`config.mk`:
```
export PLATFORM = asap7
export DESIGN_NAME = mem_tp_fifo
export DESIGN_NICKNAME = d
export VERILOG_FILES = /design/src/rtl/mem_tp_fifo.sv
export SDC_FILE = /design/constraint.sdc
export NUM_CORES = 1
export LEC_CHECK = 0
export ABC_AREA = 1
export BUFFER_PORTS_ARGS = -buffer_cell BUFx2_ASAP7_75t_R
export CORE_MARGIN = 1
export CORE_UTILIZATION = 48
export CORNER = BC
export CTS_BUF_LIST = BUFx4_ASAP7_75t_R BUFx8_ASAP7_75t_R BUFx16f_ASAP7_75t_R
export DETAILED_ROUTE_END_ITERATION = 10
export PLACE_DENSITY = 0.79
export SETUP_SLACK_MARGIN = 5.0
export SLEW_MARGIN = 20
export SYNTH_ARGS = -nofsm -noshare
export SYNTH_HDL_FRONTEND = slang
export SYNTH_SLANG_ARGS = --single-unit
```
`constraint.sdc`:
```
# times in ps, capacitances in fF
create_clock -name clk -period 325 [get_ports clk]
set_input_delay 65 -clock clk [delete_from_list [all_inputs] [get_ports clk]]
set_output_delay 65 -clock clk [all_outputs]
set_load 2 [all_outputs]
```
`src/rtl/mem_tp_fifo.sv`:
```
// FIFO over an external two-port RAM, with a 2-entry output buffer that hides the read latency.
// Optional high-water mark: define MEM_TP_FIFO_MAXLVL_EN.
module mem_tp_fifo #(
    parameter     MEM_TYPE      = "auto",
    parameter int MEM_DATAWIDTH = 128,
    parameter int MEM_ADDRWIDTH = 14
) (
    input  logic                           clk,
    input  logic                           reset,
    input  logic                           s_valid,
    output logic                           s_ready,
    input  logic [MEM_DATAWIDTH-1:0]       s_data,
    output logic                           m_valid,
    input  logic                           m_ready,
    output logic [MEM_DATAWIDTH-1:0]       m_data,
    output logic [MEM_ADDRWIDTH:0]         level,
    output logic [MEM_ADDRWIDTH:0]         max_level,
    output logic                           ena,
    output logic [(MEM_DATAWIDTH+7)/8-1:0] wea,
    output logic [MEM_ADDRWIDTH-1:0]       addra,
    output logic [MEM_DATAWIDTH-1:0]       dina,
    output logic                           enb,
    output logic [MEM_ADDRWIDTH-1:0]       addrb,
    input  logic [MEM_DATAWIDTH-1:0]       doutb
);

    localparam int AW = MEM_ADDRWIDTH;
    localparam int DW = MEM_DATAWIDTH;
    localparam int WE = (MEM_DATAWIDTH+7)/8;

    logic [AW-1:0] wr_ptr;
    logic [AW-1:0] rd_ptr;
    logic [AW:0]   ram_cnt;
    logic          rif;
    logic [1:0]    obuf_cnt;
    logic [1:0]    obuf_cnt_n;
    logic [DW-1:0] ob0;
    logic [DW-1:0] ob1;
    logic [DW-1:0] ob0_n;
    logic [DW-1:0] ob1_n;
    logic [2:0]    occ;
    logic          push;
    logic          pop;
    logic          rd;

    // level never exceeds DEPTH, so its MSB alone flags "full"
    assign s_ready = reset && !level[AW];
    assign m_valid = reset && (obuf_cnt != 2'd0);
    assign m_data  = ob0;

    assign push = s_valid && s_ready;
    assign pop  = m_valid && m_ready;

    // slots the output buffer will need once in-flight data lands
    assign occ = {1'b0, obuf_cnt} + {2'b00, rif} - {2'b00, pop};
    assign rd  = reset && (ram_cnt != '0) && (occ < 3'd2);

    assign ena   = push;
    assign wea   = {WE{push}};
    assign addra = wr_ptr;
    assign dina  = s_data;
    assign enb   = rd;
    assign addrb = rd_ptr;

    always_comb begin
        ob0_n      = ob0;
        ob1_n      = ob1;
        obuf_cnt_n = obuf_cnt;
        case ({rif, pop})
            2'b11: begin
                if (obuf_cnt == 2'd1) begin
                    ob0_n = doutb;
                end else begin
                    ob0_n = ob1;
                    ob1_n = doutb;
                end
            end
            2'b10: begin
                if (obuf_cnt == 2'd0)
                    ob0_n = doutb;
                else
                    ob1_n = doutb;
                obuf_cnt_n = obuf_cnt + 2'd1;
            end
            2'b01: begin
                ob0_n      = ob1;
                obuf_cnt_n = obuf_cnt - 2'd1;
            end
            default: ;
        endcase
    end

    always_ff @(posedge clk) begin
        if (!reset) begin
            wr_ptr   <= '0;
            rd_ptr   <= '0;
            ram_cnt  <= '0;
            rif      <= 1'b0;
            obuf_cnt <= 2'd0;
            level    <= '0;
        end else begin
            if (push)
                wr_ptr <= wr_ptr + AW'(1);
            if (rd)
                rd_ptr <= rd_ptr + AW'(1);
            case ({push, rd})
                2'b10:   ram_cnt <= ram_cnt + (AW+1)'(1);
                2'b01:   ram_cnt <= ram_cnt - (AW+1)'(1);
                default: ;
            endcase
            case ({push, pop})
                2'b10:   level <= level + (AW+1)'(1);
                2'b01:   level <= level - (AW+1)'(1);
                default: ;
            endcase
            rif      <= rd;
            obuf_cnt <= obuf_cnt_n;
        end
    end

    // payload registers need no reset; obuf_cnt qualifies them
    always_ff @(posedge clk) begin
        ob0 <= ob0_n;
        ob1 <= ob1_n;
    end

`ifdef MEM_TP_FIFO_MAXLVL_EN
    logic [AW:0] max_q;

    always_ff @(posedge clk) begin
        if (!reset)
            max_q <= '0;
        else if (level > max_q)
            max_q <= level;
    end

    assign max_level = max_q;
`else
    assign max_level = '0;
`endif

endmodule
```
==> results of run 1 <==
-- metrics by stage --
step                hold WS (ps)  setup WS, ps  power [mW]  instances  util, %
floorplan                   35.4          6.38        6.70       2127        -
global placement            36.1          6.63        7.35       2405     52.0
detailed placement          36.1          4.81        7.42       2405     52.0
CTS                         6.42          27.9        8.56       2444     53.8
global route                4.73          18.7        8.83       2444     53.8
finish                      8.33          29.1        8.53       2444     53.8
-- cells in the final DEF, fill, tap and decap left out, types with 2 or more instances in the layout --
cell,count
XNOR2x2,5
NOR2x2,5
AND3x1,28
DFFHQNx2,7
INVx1,483
BUFx8,4
TIELOx1,15
AOI21x1,48
DFFHQNx1,310
OR2x2,4
AOI22x1,128
AND5x1,2
OR4x1,2
NAND3x1,6
INVx3,2
OR3x1,3
BUFx6f,22
AOI221x1,3
BUFx2,322
AO21x1,174
INVx2,6
AND4x1,3
BUFx16f,18
OAI21x1,26
XOR2x2,41
AO31x2,3
FAx1,2
OA21x2,169
BUFx3,44
NAND2x2,8
AND2x2,19
NAND2x1,178
INVx5,2
NOR2x1,179
-- flip-flops by register name (all words and copies together) (netlist names) --
name / cells
ob1: 128
ram_cnt: 15
level: 15
rif: 1
obuf_cnt: 2
addrb: 14
m_data: 128
addra: 14
-- cell families (layout without fill, tap and decap cells) --
group | after synthesis | count (layout) | share of synthesized area (%)
xor+xnor | 47 | 47 | 3.11
simple gates | 438 | 438 | 16.3
buf+inv | 754 | 907 | 17.0
other cells | 1 | 15 | 0.0180
compound gates | 554 | 554 | 25.3
flops | 317 | 317 | 38.1
fa+ha+maj | 2 | 2 | 0.168
-- area by class of cell --
type / instances / area share (%)
tap: 164 / 1.79
multi-input combinational: 1041 / 40.9
clock inverter: 9 / 0.443
clock buffer: 23 / 2.46
inverter: 487 / 8.02
timing repair buffer: 388 / 11.4
tie: 15 / 0.246
sequential: 317 / 34.7
-- power breakdown --
group | internal [mW] | switching (mW)
clock | 0.585 | 0.550
combinational | 1.90 | 2.24
sequential | 2.74 | 0.506
total | 5.23 | 3.30
-- Yosys cell counts --
| cell type | number |
|---|---|
| INVx1 | 485 |
| DFFHQNx1 | 317 |
| BUFx2 | 260 |
| NAND2x1 | 180 |
| NOR2x1 | 179 |
| AO21x1 | 175 |
| OA21x2 | 169 |
| AOI22x1 | 128 |
| AOI21x1 | 48 |
| XOR2x2 | 41 |
| AND3x1 | 28 |
| OAI21x1 | 26 |
| AND2x2 | 19 |
| NAND2x2 | 6 |
| NAND3x1 | 6 |
| NOR2x2 | 5 |
| XNOR2x2 | 5 |
| BUFx6f | 4 |
| OR2x2 | 4 |
| AND4x1 | 3 |
| AO31x2 | 3 |
| AOI221x1 | 3 |
| BUFx3 | 3 |
| OR3x1 | 3 |
| AND5x1 | 2 |
| FAx1 | 2 |
| OR4x1 | 2 |
| AND2x4 | 1 |
| AO221x1 | 1 |
| INVx2 | 1 |
| INVx4 | 1 |
| OA211x2 | 1 |
| TIELOx1 | 1 |
| XOR2x1 | 1 |
-- routing by layer --
layer / part of all wire (%) / up-vias / routed length, um / GRT usage [%]
M7: 0 / - / 0 / 0
M6: 1.8 / 2 / 94 / 1.92
M5: 6.2 / 128 / 322 / 2.99
M4: 13 / 334 / 656 / 4.04
M3: 43 / 867 / 2260 / 19.2
M2: 36 / 8598 / 1870 / 22.4
M1: - / 6630 / - / -
-- what timing repair did --
action                                  4_1_cts  5_1_grt
gates resized for setup                      10        0
endpoints found under the setup margin        1        0
setup buffers                                 8        0
-- worst max-delay path by stage --
stage | cells past startpoint | slack, ps | end | startpoint
after floorplan | 13 | 6 | level[10] | reset
after global placement | 14 | 7 | ram_cnt[14] | reset
after detailed placement | 14 | 5 | ram_cnt[14] | reset
after CTS | 9 | 28 | enb | ram_cnt[11]
after global routing | 9 | 19 | enb | ram_cnt[6]
final | 9 | 29 | enb | ram_cnt[11]
==> flow_summary_export.csv, run 1 <==
group,metric,value,unit
status,status,"finished, final reports clean",
die,die_area,599,um^2
critical_path,cpMaxStageDelayCell,"DFFHQNx2",
logic_synthesis,syn_area,243,um^2
sta,hold_violations,0,
worst_hold_path,hold_class,"in -> reg",
layout,nFillCells,2417,
global_routing,grt_pass1_vias,16027,
worst_hold_path,worstHoldStart,"doutb[109]",
placed_design,portBuffers,322,
layout,antenna_cells,0,
logic_synthesis,ys_seq_elements,317,
sta,relSlewSlack,73.4,%
critical_path,path_max_fanout,3,
critical_path,r2r-start,"ram_cnt[13]",
die,row_count,82,
critical_path,worst_ep_required_time,260,ps
logic_synthesis,synthTopCellsByArea,"DFFHQNx1, INVx1, BUFx2",
detailed_routing,routed_wl,5210,um
power,leakage,158,nW
critical_path,cp-end-kind,"output pin",
critical_path,cp_top_family,"simple AND/OR/NAND/NOR gates",
logic_synthesis,synth_area_per_cell,0.115,um^2
worst_hold_path,whs_endpoint,"ob1[109]",
critical_path,path_cells,"NAND2x2 -> NOR2x1 -> NAND2x1 -> OAI21x1 -> NOR2x1 -> BUFx3 -> NAND2x2 -> INVx1 -> BUFx2",
critical_path,max_stage_delay,50,ps
detailed_routing,dr.first_iter.drc_count,273,
logic_synthesis,yosysSeqAreaShare,38.1,%
clock_network,clk_latency,68,ps
power,ir_drop,11700,uV
critical_path,reg2reg_slack,37,ps
critical_path,r2r_end,"ram_cnt[6]",
global_routing,gr-usage-all-layers,10.1,%
die,die_h,24.5,um
global_routing,grt-ovfl-total,0,
logic_synthesis,ys_types,34,
layout,multi_input_comb_area,109,um^2
logic_synthesis,synth.top_cell.area_share,38.1,%
sta,tightest_slew,85.2,ps
global_routing,grt_pass1_wl,8000,um
clock_network,cts_max_path_buffers,3,
sta,clock_skew,8.03,ps
clock_network,h-tree-depth,1,
detailed_routing,drt_first_pass_iters,3,
clock_network,cts_tree,"built",
clock_network,hold_buffers,0,
clock_network,cts_sinks,317,
global_routing,grt_max_degree,41,
detailed_routing,final_antenna_net_count,0,
sta,setup_viol,0,
sta,slew_violations,0,
sta,rsz0062_at_grt,"false",
clock_network,cts_root_buf,"BUFx8",
worst_hold_path,min_path_cells,2,
detailed_routing,num_vias,16559,
critical_path,startpoint_type,"flip-flop",
detailed_routing,wl_per_cell,2.13,um
layout,final_nets,2530,
job,drv_cap,0,
die,dieWidth,24.5,um
sta,fin_crit_sh,91.1,%
sta,min_period,296,ps
detailed_routing,viasPerCell,6.78,
layout,drive_above_1_share,30.2,%
layout,seq_area,92.5,um^2
placed_design,dpl.hpwl,3890,um
critical_path,critPathArrivalTime,231,ps
layout,final_area,267,um^2
power,p_per_area,32000,nW/um^2
critical_path,crit_type,"reg -> out",
logic_synthesis,yosysWarnings,1,
clock_network,clkTransAtPathRegs,18,ps
logic_synthesis,synth_top_area_cell,"DFFHQNx1",
die,num_io_pins,594,
placed_design,postPlaceCellArea,258,um^2
critical_path,r2r_cells,16,
layout,areaGrowthSynthToFinish,9.96,%
sta,fmax,3380,MHz
sta,fin_tns_setup,0,ps
clock_network,cts_buffers,18,
die,core_area,496,um^2
critical_path,crit_buf_inv,3,
detailed_routing,drc,0,
die,initial_utilization,48.9,%
placed_design,gp_congestion,0.556,
logic_synthesis,synthCells,2113,
(Power assumes the default switching activity.)
==> run 2: changes to the inputs <==
- CELL_PAD_IN_SITES_DETAIL_PLACEMENT: default -> 1
- CELL_PAD_IN_SITES_GLOBAL_PLACEMENT: default -> 1
- CORE_UTILIZATION: 48 -> 30
- PLACE_DENSITY: 0.79 -> default
- PLACE_DENSITY_LB_ADDON: default -> 0.1
==> run 2 against run 1 <==
Net effect: sequential share of layout area shrank 0.78 points; largest cell class unchanged; cell area grew 2.2%; critical path type unchanged; largest power group unchanged; count of clock-buffer cells in the layout grew 5; clock skew shrank 0.23 ps.
==> flow_summary_export.csv, run 2 (synthesis gave the netlist of run 1 again) <==
group,metric,value,unit
sta,timing.hold.ws,5.80,ps
die,die_h,30.4,um
die,num_io_pins,594,
clock_network,cts_max_path_buffers,3,
sta,min_period,304,ps
clock_network,cts_sinks,317,
clock_network,h-tree-depth,1,
layout,fin_cells,2571,
detailed_routing,wl_per_cell,2.31,um
sta,fin_crit_sh,93.6,%
detailed_routing,routed_wl,5940,um
clock_network,cts_root_buf,"BUFx8",
sta,tightest_slew,105,ps
status,status,"finished, final reports clean",
sta,hold_violations,0,
critical_path,cp-end-kind,"output pin",
job,drv_cap,0,
sta,slew_violations,0,
detailed_routing,drt_first_pass_iters,3,
layout,antenna_cells,0,
layout,final_nets,2558,
power,leakage,162,nW
global_routing,grt-ovfl-total,0,
sta,clock_skew,7.81,ps
placed_design,post-place-cells,2523,
detailed_routing,dr.first_iter.drc_count,213,
worst_hold_path,hold_class,"in -> reg",
power,clockPowerShare,13.9,%
power,seq_power_share,37.5,%
power,ir_drop,7090,uV
clock_network,clkTransAtPathRegs,15,ps
power,p_switching,3.34,mW
sta,setup_viol,0,
layout,areaGrowthSynthToFinish,12.4,%
sta,fin_tns_setup,0,ps
placed_design,portBuffers,322,
sta,fmax,3290,MHz
detailed_routing,final_antenna_net_count,0,
die,core_area,805,um^2
die,initial_utilization,30.1,%
global_routing,grt_max_degree,59,
power,p_per_area,31700,nW/um^2
sta,fin_ws,20.8,ps
placed_design,gp_congestion,0.551,
global_routing,grt_pass1_wl,9030,um
global_routing,gr-usage-all-layers,7.55,%
critical_path,startpoint_type,"flip-flop",
clock_network,cts_tree,"built",
detailed_routing,drc,0,
die,die_area,926,um^2
layout,nFillCells,4827,
layout,drive_above_1_share,30.9,%
detailed_routing,routed-wl-m4,404,um
clock_network,cts_buffers,20,
critical_path,worst_ep_required_time,260,ps
power,switching_share,38.6,%
critical_path,path_max_fanout,4,
global_routing,grt_pass1_vias,16463,
layout,layout_common_cells,"INVx1, BUFx2, DFFHQNx1",
die,dieWidth,30.4,um
placed_design,dpl.hpwl,4430,um
detailed_routing,num_vias,16554,
detailed_routing,top_layer,"M6",
power,internal_power,5.31,mW
placed_design,dp_slack,7.13,ps
sta,rsz0062_at_grt,"false",
critical_path,critPathArrivalTime,239,ps
detailed_routing,viasPerCell,6.44,
layout,final_common_cell,"INVx1",
power,pwr-share-comb,48.6,%
critical_path,crit_type,"reg -> out",
die,row_count,105,
detailed_routing,wirelength_m2,2610,um
clock_network,clk_latency,73,ps
detailed_routing,route.m3.wl,2620,um
layout,utilization,33.9,%
sta,relSlewSlack,67.1,%
==> run 2: critical path, stage by stage (launching register included) <==
cell and delay, ps:
DFFHQNx1 49, NAND2x1 19, NOR2x1 13, NAND2x1 14, OAI21x1 9, NOR2x1 13, BUFx3 17, NAND2x2 8
INVx2 8, BUFx2 16
==> run 2: power by group through the flow <==
stage / clock network (mW) / logic, mW / registers (mW)
finish: 1.21 / 4.20 / 3.24
global route: 1.28 / 4.45 / 3.29
CTS: 1.24 / 4.27 / 3.25
detailed placement: 0 / 4.23 / 3.30
global placement: 0 / 4.20 / 3.29
floorplan: 0 / 3.46 / 3.24
==> run 2: layout make-up <==
cell class	count	area [um^2]	area share (%)
clock buffers	28	7.23	2.65
well taps	263	7.67	2.81
clock inverters	6	1.01	0.369
flip-flops and latches	317	92.5	33.9
tie cells	15	0.656	0.241
multi-input cells	1041	109	40.0
repair buffers	414	33.2	12.2
inverters	487	21.4	7.85
==> run 2: final timing paths <==
kind | from | to | slack, ps | cells after the start
worst min register to register | m_data[2] | m_data[2] | 36 | 1
worst max-delay path | ram_cnt[3] | enb | 21 | 9
worst min-delay path | doutb[122] | ob1[122] | 6 | 2
worst max register to register | ram_cnt[3] | ram_cnt[14] | 29 | 17
==> run 2: metal layers <==
layer / vias to the layer above / track usage [%]
M2: 8870 / 17.8
M6: 0 / 0.692
M7: - / 0
M4: 340 / 2.36
M1: 6687 / -
M5: 94 / 1.72
M3: 563 / 14.6
==> run 2: through the flow <==
stage	power, mW	instance area [um^2]
2_1_floorplan	6.70	243
3_3_place_gp	7.49	263
3_5_place_dp	7.53	263
4_1_cts	8.76	273
5_1_grt	9.02	273
6_report	8.65	273
==> run 2: repair_timing <==
item / CTS / global route
endpoints found under the setup margin: 1 / 0
gates resized for setup: 8 / 0
setup buffers: 5 / 0
hold endpoints to repair: 10 / 0
hold buffers: 10 / 0
==> run 3: changes to the inputs <==
- ABC_AREA: 1 -> 0
==> run 3 against run 2 <==
Net effect: register-to-register slack worse by 9.8 ps; wire length is 10% lower; clock power is 3% higher; critical path depth is 4 higher.
==> flow_summary_export.csv, run 3 <==
group,metric,value,unit
status,status,"finished, final reports clean",
die,die_area,831,um^2
layout,final_area,244,um^2
placed_design,portBuffers,322,
clock_network,h-tree-depth,1,
power,p_per_area,35100,nW/um^2
logic_synthesis,yosysSeqAreaShare,42.8,%
logic_synthesis,yosysWarnings,1,
die,initial_utilization,30.2,%
logic_synthesis,synth_fa_ha_area_share,0.250,%
critical_path,critPathArrivalTime,366,ps
job,drv_cap,0,
logic_synthesis,synthArstFlopShare,0,%
logic_synthesis,synth_xor_area_share,2.45,%
sta,fmax,3270,MHz
detailed_routing,dr.first_iter.drc_count,287,
critical_path,path_cells,"AND4x1 -> AND5x1 -> OR4x1 -> INVx2 -> FAx1 -> OR3x1 -> OR3x1 -> INVx1 -> AND3x1 -> OA21x2 -> OA21x2 -> XNOR2x2 -> AND2x2",
layout,antenna_cells,0,
logic_synthesis,synthTopCellsByArea,"DFFHQNx1, BUFx2, AOI21x1",
logic_synthesis,synth_compound_area_share,21.7,%
sta,fin_ws,19.1,ps
detailed_routing,wl_per_cell,2.47,um
power,p_total,8.55,mW
placed_design,dp_slack,-29.4,ps
layout,layout_common_cells,"BUFx2, DFFHQNx1, INVx1",
global_routing,grt_max_degree,123,
sta,relSlewSlack,41.0,%
layout,nFillCells,4123,
global_routing,grt-ovfl-total,0,
placed_design,postPlaceCellArea,234,um^2
layout,areaGrowthSynthToFinish,12.8,%
power,ir_drop,10600,uV
critical_path,endpoint,"ram_cnt[14]",
detailed_routing,final_antenna_net_count,0,
critical_path,cp-end-kind,"flip-flop",
sta,fin_crit_sh,94.1,%
layout,utilization,34.0,%
detailed_routing,drc,0,
placed_design,gp_congestion,0.539,
layout,final_common_cell,"BUFx2",
global_routing,gr-usage-all-layers,7.50,%
critical_path,max_stage_delay,39,ps
critical_path,r2r-start,"ram_cnt[13]",
clock_network,cts_max_path_buffers,3,
clock_network,cts_buffers,20,
critical_path,startpoint,"ram_cnt[13]",
logic_synthesis,synth_common_cells,"DFFHQNx1, BUFx2, INVx1",
sta,setup_viol,0,
logic_synthesis,synth_area_per_cell,0.125,um^2
logic_synthesis,syn_area,216,um^2
critical_path,startpoint_type,"flip-flop",
die,die_h,28.8,um
logic_synthesis,synth_simple_gate_area_share,19.7,%
sta,slew_violations,0,
logic_synthesis,synthCells,1730,
logic_synthesis,synth_ff_type,"DFFHQNx1",
die,core_area,716,um^2
clock_network,clk_latency,69,ps
worst_hold_path,hold_class,"in -> reg",
global_routing,grt_pass1_vias,14431,
critical_path,reg2reg_slack,19,ps
logic_synthesis,synth.most_common_cell,"DFFHQNx1",
detailed_routing,num_vias,14703,
critical_path,path_max_fanout,4,
clock_network,cts_tree,"built",
sta,timing.hold.ws,8.37,ps
layout,drive_above_1_share,35.4,%
sta,rsz0062_at_grt,"false",
clock_network,cts_root_buf,"BUFx8",
logic_synthesis,synth_comb_area_leader,"compound AO/OA/AOI/OAI gates",
logic_synthesis,ys_seq_elements,317,
detailed_routing,routed_wl,5320,um
placed_design,dpl.hpwl,3850,um
logic_synthesis,synth.top_cell.area_share,42.8,%
sta,hold_violations,0,
sta,min_period,306,ps
critical_path,worst_ep_required_time,385,ps
detailed_routing,drt_first_pass_iters,4,
logic_synthesis,ys_types,30,
die,row_count,99,
layout,final_nets,2153,
critical_path,crit_type,"reg -> reg",
sta,tightest_slew,189,ps
die,num_io_pins,594,
clock_network,cts_sinks,317,
sta,clock_skew,5.79,ps
critical_path,cpMaxStageDelayCell,"DFFHQNx1",
global_routing,grt_pass1_wl,8030,um
critical_path,r2r_cells,13,
power,leakage,150,nW
die,dieWidth,28.8,um
critical_path,r2r_end,"ram_cnt[14]",
detailed_routing,viasPerCell,6.83,
logic_synthesis,synth_top_area_cell,"DFFHQNx1",
clock_network,clkTransAtPathRegs,17,ps
-- run 3: cell types whose count changed after synthesis, sizes merged, moves of 26 or more --
cell   before  now
INV       487  192
OA21      169   12
OA211       1  133
AOI22     128    1
AOI21      48  133
NOR2      184  140
XOR2       42    2
NAND2     186  159
XNOR2       5   31
-- run 3: cell type report --
| cell class | instances | area (um^2) | share of cell area, % |
|---|---|---|---|
| Multi-Input combinational cell | 950 | 95.5 | 39.2 |
| Sequential cell | 317 | 92.4 | 37.9 |
| Timing Repair Buffer | 395 | 30.8 | 12.6 |
| Inverter | 192 | 8.49 | 3.48 |
| Clock buffer | 27 | 7.57 | 3.11 |
| Tap cell | 248 | 7.23 | 2.97 |
| Clock inverter | 8 | 0.991 | 0.407 |
| Tie cell | 15 | 0.656 | 0.269 |
-- run 3: critical path: cells and delay by family, from the launching register on --
family | cells | cell delay, ps
AO/OA/AOI/OAI | 2 | 31
XOR/XNOR | 1 | 20
adder cells (fa/ha/maj) | 1 | 24
buffers and inverters | 2 | 19
flip-flops | 1 | 38
AND/OR/NAND/NOR | 7 | 162
-- run 3: kinds of logic (layout without fill, tap and decap cells) --
| kind of cell | count (synthesis) | in the layout |
|---|---|---|
| other | 1 | 15 |
| and+or+nand+nor | 473 | 473 |
| buffers and inverters | 462 | 622 |
| DFF | 317 | 317 |
| AOI/OAI and AO/OA | 441 | 441 |
| adders and majority gates | 3 | 3 |
| xor gates and xnor gates | 33 | 33 |
-- run 3: power breakdown --
| part | switching [mW] | internal, mW |
|---|---|---|
| registers | 0.489 | 2.80 |
| clock network | 0.582 | 0.671 |
| logic | 2.08 | 1.93 |
| total | 3.15 | 5.40 |
-- run 3: worst min path at each step --
stage	cells past startpoint	start	endpoint	slack [ps]
floorplan	1	m_data[0]	m_data[0]	35
global placement	1	m_data[41]	m_data[41]	36
detailed placement	1	m_data[70]	m_data[70]	36
CTS	2	doutb[120]	ob1[120]	0.3
global route	2	doutb[85]	ob1[85]	1
finish	2	doutb[84]	ob1[84]	8
-- run 3: metal layers --
layer	wire, um	global-route usage, %
M3	2350	14.2
M5	274	2.19
M7	0	0
M6	49	0.759
M2	2240	17.5
M4	406	2.44
-- run 3: repair_timing --
item	in CTS	in global routing
setup buffers	0	3
gates cloned	0	0
endpoints found under the hold margin	2	0
resized for setup	1	0
endpoints found under the setup margin	1	2
pin swaps	0	2
hold buffers	2	0
-- run 3: metrics by stage --
| step | TNS, ps | instances |
|---|---|---|
| finish | 0 | 2152 |
| global route | 0 | 2152 |
| CTS | 0 | 2147 |
| detailed placement | -153 | 2110 |
| global placement | -138 | 2110 |
| floorplan | -123 | 1744 |
